==> src/rtl/psk_mapper_pkg.sv <==
// psk_mapper_pkg
//   Shared definitions for the PSK bit mappers: mode encodings, default
//   DAC amplitudes, FSM state type and the symbols-per-word helper.
package psk_mapper_pkg;

  localparam logic MODE_QPSK = 1'b0;
  localparam logic MODE_BPSK = 1'b1;

  // +/-80% of DAC full scale in 16-bit two's complement
  localparam logic [15:0] AMP_POS_DEF = 16'h6665;
  localparam logic [15:0] AMP_NEG_DEF = 16'h999B;

  typedef enum logic {
    ST_EMPTY = 1'b0,
    ST_BUSY  = 1'b1
  } state_t;

  // Number of symbols one packed word produces in the given mode.
  function automatic int sym_per_word(input logic mode, input int in_w);
    return (mode == MODE_BPSK) ? in_w : in_w / 2;
  endfunction

endpackage

==> src/rtl/psk_symbol_lut.sv <==
// psk_symbol_lut
//   Combinational bit-to-constellation mapping for BPSK/QPSK.
//   Ports:
//     i_bit_i  in   bit for the I branch
//     i_bit_q  in   bit for the Q branch (ignored in BPSK)
//     i_mode   in   MODE_QPSK / MODE_BPSK
//     o_iq     out  {I, Q} samples, SAMP_W bits each
module psk_symbol_lut
  import psk_mapper_pkg::*;
#(
  parameter int                SAMP_W  = 16,
  parameter logic [SAMP_W-1:0] AMP_POS = AMP_POS_DEF,
  parameter logic [SAMP_W-1:0] AMP_NEG = AMP_NEG_DEF
) (
  input  logic                i_bit_i,
  input  logic                i_bit_q,
  input  logic                i_mode,
  output logic [2*SAMP_W-1:0] o_iq
);

  logic [SAMP_W-1:0] w_i;
  logic [SAMP_W-1:0] w_q;

  always_comb begin
    w_i = i_bit_i ? AMP_POS : AMP_NEG;
    w_q = '0;
    if (i_mode == MODE_QPSK) begin
      w_q = i_bit_q ? AMP_POS : AMP_NEG;
    end
  end

  assign o_iq = {w_i, w_q};

endmodule

==> src/rtl/psk_bit_mapper.sv <==
// psk_bit_mapper
//   Serialises packed IN_W-bit words MSB-first into BPSK/QPSK I/Q sample
//   pairs, one symbol per clock, with zero bubble between words.
//   Optional macro PSK_DIFF_ENC_EN adds per-branch differential encoding.
//   Ports:
//     clk, reset (async, active-low)
//     mode                         0 = QPSK, 1 = BPSK, sampled on accept
//     in_tdata/in_tlast/in_tvalid/in_tready    input word stream
//     out_tdata/out_tlast/out_tvalid/out_tready {I,Q} symbol stream
//     idle                         no word held
//
//   state    | meaning
//   ST_EMPTY | no word held, ready for a new one
//   ST_BUSY  | presenting symbols of the held word
module psk_bit_mapper
  import psk_mapper_pkg::*;
#(
  parameter int                IN_W    = 32,
  parameter int                SAMP_W  = 16,
  parameter logic [SAMP_W-1:0] AMP_POS = AMP_POS_DEF,
  parameter logic [SAMP_W-1:0] AMP_NEG = AMP_NEG_DEF
) (
  input  logic                clk,
  input  logic                reset,
  input  logic                mode,
  input  logic [IN_W-1:0]     in_tdata,
  input  logic                in_tlast,
  input  logic                in_tvalid,
  output logic                in_tready,
  output logic [2*SAMP_W-1:0] out_tdata,
  output logic                out_tlast,
  output logic                out_tvalid,
  input  logic                out_tready,
  output logic                idle
);

  localparam int REM_W = $clog2(IN_W) + 1;

  state_t             r_state;
  state_t             w_state_nxt;
  logic [IN_W-1:0]    r_sreg;
  logic [REM_W-1:0]   r_rem;
  logic               r_mode;
  logic               r_last;

  logic               w_busy;
  logic               w_rem_one;
  logic               w_accept;
  logic               w_advance;
  logic               w_bit_i;
  logic               w_bit_q;
  logic [2*SAMP_W-1:0] w_iq;

  assign w_busy    = (r_state == ST_BUSY);
  assign w_rem_one = (r_rem == REM_W'(1));
  // Ready on the last symbol lets the next word load in the same edge
  assign in_tready = !w_busy || (out_tready && w_rem_one);
  assign w_accept  = in_tvalid && in_tready;
  assign w_advance = w_busy && out_tready;

  always_ff @(posedge clk or negedge reset) begin
    if (!reset) begin
      r_state <= ST_EMPTY;
    end else begin
      r_state <= w_state_nxt;
    end
  end

  always_comb begin
    w_state_nxt = r_state;
    if (w_accept) begin
      w_state_nxt = ST_BUSY;
    end else if (w_advance && w_rem_one) begin
      w_state_nxt = ST_EMPTY;
    end
  end

  always_ff @(posedge clk or negedge reset) begin
    if (!reset) begin
      r_sreg <= '0;
      r_rem  <= '0;
      r_mode <= MODE_QPSK;
      r_last <= 1'b0;
    end else if (w_accept) begin
      r_sreg <= in_tdata;
      r_rem  <= REM_W'(sym_per_word(mode, IN_W));
      r_mode <= mode;
      r_last <= in_tlast;
    end else if (w_advance) begin
      r_sreg <= (r_mode == MODE_BPSK) ? (r_sreg << 1) : (r_sreg << 2);
      r_rem  <= r_rem - REM_W'(1);
    end
  end

`ifdef PSK_DIFF_ENC_EN
  logic r_d_i;
  logic r_d_q;

  assign w_bit_i = r_sreg[IN_W-1] ^ r_d_i;
  assign w_bit_q = r_sreg[IN_W-2] ^ r_d_q;

  // Encoder history follows consumed symbols and restarts per packet
  always_ff @(posedge clk or negedge reset) begin
    if (!reset) begin
      r_d_i <= 1'b0;
      r_d_q <= 1'b0;
    end else if (w_advance) begin
      if (out_tlast) begin
        r_d_i <= 1'b0;
        r_d_q <= 1'b0;
      end else begin
        r_d_i <= w_bit_i;
        if (r_mode == MODE_QPSK) begin
          r_d_q <= w_bit_q;
        end
      end
    end
  end
`else
  assign w_bit_i = r_sreg[IN_W-1];
  assign w_bit_q = r_sreg[IN_W-2];
`endif

  psk_symbol_lut #(
    .SAMP_W (SAMP_W),
    .AMP_POS(AMP_POS),
    .AMP_NEG(AMP_NEG)
  ) u_lut (
    .i_bit_i(w_bit_i),
    .i_bit_q(w_bit_q),
    .i_mode (r_mode),
    .o_iq   (w_iq)
  );

  assign out_tvalid = w_busy;
  assign out_tdata  = w_busy ? w_iq : '0;
  assign out_tlast  = r_last && w_rem_one && w_busy;
  assign idle       = !w_busy;

endmodule
==> config.mk <==
export PLATFORM = ihp-sg13g2
export DESIGN_NAME = psk_bit_mapper
export DESIGN_NICKNAME = d
export VERILOG_FILES = /design/src/rtl/psk_mapper_pkg.sv /design/src/rtl/psk_symbol_lut.sv /design/src/rtl/psk_bit_mapper.sv
export SDC_FILE = /design/constraint.sdc
export NUM_CORES = 1
export LEC_CHECK = 0
export ABC_AREA = 1
export BUFFER_PORTS_ARGS = -buffer_cell sg13g2_buf_2
export CORE_MARGIN = 25
export CORE_UTILIZATION = 45
export DETAILED_ROUTE_END_ITERATION = 12
export GPL_ROUTABILITY_DRIVEN = 1
export GPL_TIMING_DRIVEN = 1
export PLACE_DENSITY = 0.79
export SETUP_SLACK_MARGIN = 0.4
export SYNTH_ARGS = -nofsm -noshare
export SYNTH_HDL_FRONTEND = slang
export SYNTH_SLANG_ARGS = --single-unit
export TNS_END_PERCENT = 30
==> constraint.sdc <==
create_clock -name clk -period 1.1 [get_ports clk]
set_input_delay 0.165 -clock clk [delete_from_list [all_inputs] [get_ports clk]]
set_output_delay 0.165 -clock clk [all_outputs]
set_load 0.1 [all_outputs]
==> results.py, run 1 <==
metrics = {
    "run_status": {
        "status": "complete, but fails checks",
        "violations": "negative setup slack",
    },
    "synthesis": {
        "synth_comb_area_leader": "simple AND/OR/NAND/NOR gates",
        "synth_cell_types": 24,
        "synth_compound_area_share_pct": 6.613,
        "synthesis.area_um2": 4939,
        "syn_area_per_cell_um2": 11.96,
        "yosys_warnings": 1,
        "synthMuxAreaShare_pct": 0.3674,
        "syn-num-nets": 451,
        "synth-seq-cells": 41,
        "synth_xor_area_share_pct": 0.5878,
        "seq_area_frac_synth_pct": 40.67,
        "synthSimpleGateAreaFrac_pct": 36.22,
        "synthCells": 413,
    },
    "timing": {
        "hold_viol": 0,
        "setup_ws_ns": -0.09871,
        "fmax_mhz": 834.2,
        "rsz0062_at_grt": "true",
        "relSlewSlack_pct": 90.88,
        "fin_hold_ws_ns": 0.1148,
        "fin_crit_ns": 1.199,
        "worst_slew_pin_slew_ns": 0.2286,
        "worst_clock_skew_ns": 0.006368,
        "drv_fanout": 0,
        "finalCritPeriodShare_pct": 109.0,
        "setup_viol": 43,
        "slew_viol_final": 0,
        "final.setup.tns_ns": -2.451,
    },
    "route": {
        "avgRoutedWirePerCell_um": 24.08,
        "post-route-drc-count": 0,
        "drtAntennaViolNets": 0,
        "dr.first_iter.drc_count": 206,
        "drt_first_pass_iters": 4,
        "dr_total_vias": 2821,
        "vias_per_cell": 5.425,
        "wl_um": 12520,
    },
    "power_and_ir_drop": {
        "p_per_area_nw_per_um2": 1457,
        "p_leak_nw": 285.3,
        "p_total_w": 0.01059,
        "pwr-share-clk_pct": 6.5,
        "vdd_ir_drop_max_v": 0.02286,
        "p_int_w": 0.006077,
        "switchingPower_w": 0.004511,
        "sw_frac_of_total_pct": 42.60,
        "combPwrFrac_pct": 62.8,
        "power_frac_seq_pct": 30.7,
    },
    "critical_path": {
        "r2r-start": "r_rem[0]$_DFFE_PN0P_",
        "ff2ff_path_depth": 10,
        "reg2reg_to": "r_sreg[12]$_DFFE_PN0P_",
        "endpoint_kind": "primary output",
        "critPathMaxFanout": 6,
        "ff2ff_setup_slack_ns": -0.09,
        "critPathKind": "flop to primary output",
        "endpoint": "in_tready",
        "crit_start": "r_rem[0]$_DFFE_PN0P_",
        "critical_path_required_ns": 0.94,
        "critPathArrivalTime_ns": 1.03,
        "start_kind": "flop",
    },
    "floorplanning": {
        "initial_utilization_pct": 46.46,
        "taps": 0,
        "rows": 27,
        "die_y_um": 154.8,
        "die_area_um2": 23950,
        "chipWidth_um": 154.8,
        "num_io_pins": 74,
        "core-area_um2": 10630,
    },
    "clocking": {
        "tritoncts": "built",
        "clk_pin_slew_ns": 0.05,
        "cts_buffer_depth": 2,
        "clock-sinks": 41,
        "cts-htree-levels": 3,
        "cts-root-buf": "buf_4",
        "clk_latency_ns": 0.23,
        "cts_buffers": 9,
    },
    "global_route": {
        "grt.total_usage_pct": 6.683,
        "grt_pass1_wl_um": 18010,
        "grt_antenna_before_repair": 0,
        "grt_pass1_vias": 2799,
        "grt_start_max_net_pins": 9,
        "grt.overflow.total": 0,
    },
    "placed_design": {
        "gp_congestion": 0.5698,
        "dp_slack_ns": -0.05300,
        "hpwl_um": 8710,
        "numPortBuffers": 73,
    },
    "hold_path": {
        "hold_path.class": "input pin to flop",
    },
    "layout": {
        "area_growth_pct": 47.13,
        "layout_commonest_cell": "nand2_1",
        "final_nets": 553,
        "drive_gt1_share_pct": 31.15,
        "layout_common_cells": "115 x nand2_1, 66 x nand3_1, 59 x inv_1",
        "n_antenna_cell": 0,
        "final_core_util_pct": 68.36,
    },
    "flow_run": {
        "cap_viol_max_count": 0,
    },
}
power groups by stage:
stage | Combinational [W] | Clock (W) | Sequential [W]
2_1_floorplan | 0.00408 | 0 | 0.00315
4_1_cts | 0.00598 | 0.000691 | 0.00323
3_5_place_dp | 0.00517 | 0 | 0.00325
3_3_place_gp | 0.00510 | 0 | 0.00323
6_report | 0.00665 | 0.000690 | 0.00325
5_1_grt | 0.00701 | 0.000762 | 0.00330
cells in the mapped netlist:
cell	number	area, um^2
a21oi_1	2	18.14
and4_1	1	14.52
buf_1	40	290.3
buf_2	7	63.50
buf_4	3	43.55
buf_8	2	47.17
dfrbpq_1	41	2009
inv_1	56	304.8
inv_2	1	7.258
inv_4	1	10.89
mux2_1	1	18.14
nand2_1	139	1009
nand2_2	1	10.89
nand2b_1	2	18.14
nand3_1	66	598.8
nand4_1	1	10.89
nor2_1	4	29.03
nor2_2	1	10.89
nor2b_1	3	27.22
nor3_1	3	27.22
nor3_2	2	32.66
o21ai_1	34	308.4
xnor2_1	1	14.52
xor2_1	1	14.52
cell type report:
class	instances	area, um^2
clock inverter	7	38.10
sequential	41	2018
clock buffer	9	130.6
multi-input combinational	262	2272
inverter	58	355.6
fill	503	3364
timing repair buffer	143	2453
state kept, by name (all words and copies together) (netlist names):
| name | flops |
|---|---|
| out_tvalid | 1 |
| r_mode | 1 |
| r_sreg | 32 |
| r_last | 1 |
| r_rem | 6 |
layer usage:
| metal | track usage [%] | routed length (um) |
|---|---|---|
| Metal2 | 16.95 | 6757 |
| Metal3 | 10.51 | 5212 |
| Metal4 | 0 | 547 |
| Metal5 | 0 | 5 |
kinds of logic after synthesis:
logic type | count (synthesis)
AOI/OAI and AO/OA | 36
xor gates and xnor gates | 2
buffers and inverters | 110
DFF | 41
muxes | 1
and+or+nand+nor | 223
how the worst min path moves through the flow:
stage | from | endpoint | slack, ns | cells after the start
floorplan | reset | r_last$_DFFE_PN0P_ | 0.26 | 0
global placement | r_sreg[2]$_DFFE_PN0P_ | r_sreg[2]$_DFFE_PN0P_ | 0.28 | 2
detailed placement | r_sreg[28]$_DFFE_PN0P_ | r_sreg[28]$_DFFE_PN0P_ | 0.28 | 2
CTS | in_tdata[0] | r_sreg[0]$_DFFE_PN0P_ | 0.11 | 3
global route | in_tlast | r_last$_DFFE_PN0P_ | 0.10 | 2
finish | in_tdata[0] | r_sreg[0]$_DFFE_PN0P_ | 0.11 | 3
what timing repair did:
item	CTS	global route
setup buffers	17	5
pin swaps	5	9
resized for setup	62	65
setup endpoints to repair	77	77
hold buffers	0	0
per-stage QoR:
| stage | instance area [um^2] | std cells |
|---|---|---|
| finish | 7267 | 520 |
| global route | 7267 | 520 |
| CTS | 6757 | 515 |
| detailed placement | 5962 | 482 |
| global placement | 5962 | 482 |
| floorplan | 5124 | 413 |
critical path: stages (launching register included):
cell	delay (ns)
dfrbpq_2	0.21
inv_4	0.03
nor3_2	0.12
nand3_1	0.14
nand2_2	0.10
buf_8	0.10
buf_16	0.08
Power figures use the tool's default switching activity.
==> inputs of run 2 (changes only) <==
--- a/config.mk
+++ b/config.mk
@@ -5,7 +5,6 @@
 export SDC_FILE = /design/constraint.sdc
 export NUM_CORES = 1
 export LEC_CHECK = 0
-export ABC_AREA = 1
 export BUFFER_PORTS_ARGS = -buffer_cell sg13g2_buf_2
 export CORE_MARGIN = 25
 export CORE_UTILIZATION = 45
==> results.py, run 2 <==
metrics = {
    "layout": {
        "largest_register": "r_sreg",
        "layout_commonest_cell": "nor2_1",
        "fillers": 450,
        "multi_input_area_um2": 2059,
        "largest_register_ffs": 32,
        "final_nets": 478,
        "drive_gt1_share_pct": 33.71,
        "n_antenna_cell": 0,
        "area_growth_pct": 42.62,
        "reg.largest.list": "r_sreg (32), r_rem (6)",
        "register_area_um2": 2014,
        "layout_common_cells": "65 x nor2_1, 58 x buf_2, 52 x a21oi_1",
        "fin_cells": 445,
    },
    "critical_path": {
        "reg2reg_to": "r_sreg[5]$_DFFE_PN0P_",
        "cp_num_buf_inv": 2,
        "slowest_delay_ns": 0.19,
        "crit_cells": 5,
        "cp_slowest_cell": "dfrbpq_2",
        "critPathMaxFanout": 4,
        "critical_path_required_ns": 0.94,
        "ff2ff_setup_slack_ns": -0.04,
        "critPathArrivalTime_ns": 0.99,
        "ff2ff_path_depth": 6,
        "crit_family": "simple AND/OR/NAND/NOR gates",
        "r2r-start": "r_rem[2]$_DFFE_PN0P_",
        "crit_start": "r_rem[2]$_DFFE_PN0P_",
        "crit_chain": "nor3_2 > buf_2 > nand3_1 > nor2_2 > buf_16",
        "endpoint": "out_tlast",
        "start_kind": "flop",
        "critPathKind": "flop to primary output",
        "endpoint_kind": "primary output",
    },
    "route": {
        "post-route-drc-count": 0,
        "avgRoutedWirePerCell_um": 26.00,
        "drt_first_pass_iters": 4,
        "dr_total_vias": 2712,
        "wl_um": 11570,
        "dr.first_iter.drc_count": 241,
        "vias_per_cell": 6.094,
        "drtAntennaViolNets": 0,
    },
    "clocking": {
        "cts_hold_buf": 0,
        "clock-sinks": 41,
        "clk_pin_slew_ns": 0.05,
        "cts_buffers": 9,
        "tritoncts": "built",
        "cts-root-buf": "buf_4",
        "cts_buffer_depth": 2,
        "cts-htree-levels": 3,
        "clk_latency_ns": 0.23,
    },
    "power_and_ir_drop": {
        "sw_frac_of_total_pct": 41.03,
        "pwr-share-clk_pct": 8.1,
        "vdd_ir_drop_max_v": 0.01326,
        "switchingPower_w": 0.003423,
        "p_leak_nw": 279.5,
        "p_int_w": 0.004920,
        "power_frac_seq_pct": 34.5,
        "combPwrFrac_pct": 57.4,
        "p_per_area_nw_per_um2": 1226,
    },
    "synthesis": {
        "synth-seq-cells": 41,
        "synthesis.area_um2": 4772,
        "synth_cell_types": 29,
        "synth_top_area_share_pct": 42.09,
        "synthTopCellsByArea": "dfrbpq_1 42%, nor2_1 10%, a21oi_1 9.9%",
        "seq_area_frac_synth_pct": 42.09,
        "syn-num-nets": 371,
        "yosys.cell_count.top_type": "nor2_1",
        "ys_top_cells_by_count": "68 x nor2_1, 52 x a21oi_1, 41 x dfrbpq_1",
        "synth_top_area_cell": "dfrbpq_1",
        "yosys_warnings": 1,
        "syn_area_per_cell_um2": 14.33,
        "synthCells": 333,
        "ys.flop_type": "dfrbpq_1",
    },
    "timing": {
        "relSlewSlack_pct": 90.28,
        "rsz0062_at_grt": "true",
        "setup_ws_ns": -0.05285,
        "worst_slew_pin_slew_ns": 0.2437,
        "fin_crit_ns": 1.153,
        "worst_clock_skew_ns": 0.004466,
        "slew_viol_final": 0,
        "drv_fanout": 0,
        "setup_viol": 33,
        "fin_hold_ws_ns": 0.09231,
        "finalCritPeriodShare_pct": 104.8,
        "fmax_mhz": 867.4,
        "hold_viol": 0,
    },
    "run_status": {
        "status": "complete, but fails checks",
        "violations": "negative setup slack",
    },
    "placed_design": {
        "gp_congestion": 0.6101,
        "hpwl_um": 8699,
        "numPortBuffers": 73,
        "dp_cells": 408,
    },
    "global_route": {
        "grt_start_max_net_pins": 9,
        "use_metal2_pct": 18.23,
        "grt_pass1_vias": 2694,
        "top_usage_layer": "Metal2",
        "grt.total_usage_pct": 6.790,
        "metal4_usage_pct": 0.1347,
        "grt_pass1_wl_um": 18010,
        "use_metal3_pct": 9.784,
        "grt_antenna_before_repair": 0,
        "grt.overflow.total": 0,
    },
    "floorplanning": {
        "initial_utilization_pct": 47.49,
        "core-area_um2": 10050,
        "taps": 0,
        "die_area_um2": 23400,
        "die_y_um": 153.0,
        "rows": 26,
        "num_io_pins": 74,
        "chipWidth_um": 153.0,
    },
    "hold_path": {
        "hold_path.class": "input pin to flop",
    },
    "flow_run": {
        "cap_viol_max_count": 0,
    },
}
==> run 2: changes by cell type after synthesis, sizes merged, moves of 3 or more <==
cell / previous run / this run
a21oi: 2 / 61
a221oi: 0 / 32
inv: 58 / 35
nand2: 140 / 9
nand3: 66 / 3
nand4: 1 / 4
nor2: 5 / 69
o21ai: 34 / 7
==> run 2: through the flow <==
stage	area, um^2	total power, W	setup slack, ns	utilization (%)	setup TNS [ns]
floorplan	5138	0.006253	-0.6596	-	-16.65
global placement	5982	0.006950	0.04608	59.53	0
detailed placement	5989	0.007042	-0.06840	59.61	-0.4113
CTS	6704	0.008205	-0.06521	66.72	-0.1106
global route	6806	0.008699	-0.1622	67.73	-5.105
finish	6806	0.008344	-0.05285	67.73	-0.7351
==> run 2: worst min path at each step <==
stage | start | to | slack, ns | cells after the start
floorplan | mode | r_rem[4]$_DFFE_PN0P_ | 0.25 | 1
global placement | r_sreg[0]$_DFFE_PN0P_ | r_sreg[0]$_DFFE_PN0P_ | 0.29 | 2
detailed placement | r_sreg[0]$_DFFE_PN0P_ | r_sreg[0]$_DFFE_PN0P_ | 0.30 | 2
CTS | in_tdata[26] | r_sreg[26]$_DFFE_PN0P_ | 0.08 | 3
global route | in_tdata[26] | r_sreg[26]$_DFFE_PN0P_ | 0.06 | 3
finish | in_tdata[23] | r_sreg[23]$_DFFE_PN0P_ | 0.09 | 3
==> run 2: cell type report <==
| type | count | share of cell area (%) |
|---|---|---|
| inverters | 35 | 3.226 |
| repair buffers | 148 | 34.44 |
| clock buffers | 9 | 1.919 |
| flip-flops and latches | 41 | 29.59 |
| multi-input cells | 205 | 30.26 |
| clock inverters | 7 | 0.5599 |
==> run 2: layer usage <==
metal	share of wire (%)	up-vias	routed length (um)
Metal4	5.6	0	643
Metal1	-	1365	-
Metal2	52	1246	6058
Metal5	0	-	0
Metal3	42	101	4866
==> run 2: power by group through the flow <==
stage | Clock [W] | Combinational, W | Sequential, W
after floorplan | 0 | 0.00340 | 0.00285
after global placement | 0 | 0.00406 | 0.00289
after detailed placement | 0 | 0.00413 | 0.00291
after CTS | 0.000692 | 0.00464 | 0.00288
after global routing | 0.000759 | 0.00502 | 0.00292
final | 0.000679 | 0.00479 | 0.00288
==> run 2: worst register-to-register path, stage delays in order (launching register included) <==
cell and delay (ns):
dfrbpq_2 0.19, nor3_2 0.14, buf_1 0.12, and4_2 0.20, nor2_2 0.10, buf_8 0.11
a221oi_1 0.14
==> run 2: logic make-up (layout without fill, tap and decap cells) <==
family                    after synthesis  after routing  share of synthesized area, %
xor gates and xnor gates                2              2                        0.6084
muxes                                   3              3                         1.141
AOI/OAI and AO/OA                     100            100                         23.69
DFF                                    41             41                         42.09
buffers and inverters                  87            199                         15.44
and+or+nand+nor                       100            100                         17.03
==> run 2: repair_timing <==
action,CTS,global route
gates resized for setup,45,14
cloned,0,0
pin swaps,17,9
endpoints found under the setup margin,77,77
setup buffers,17,4
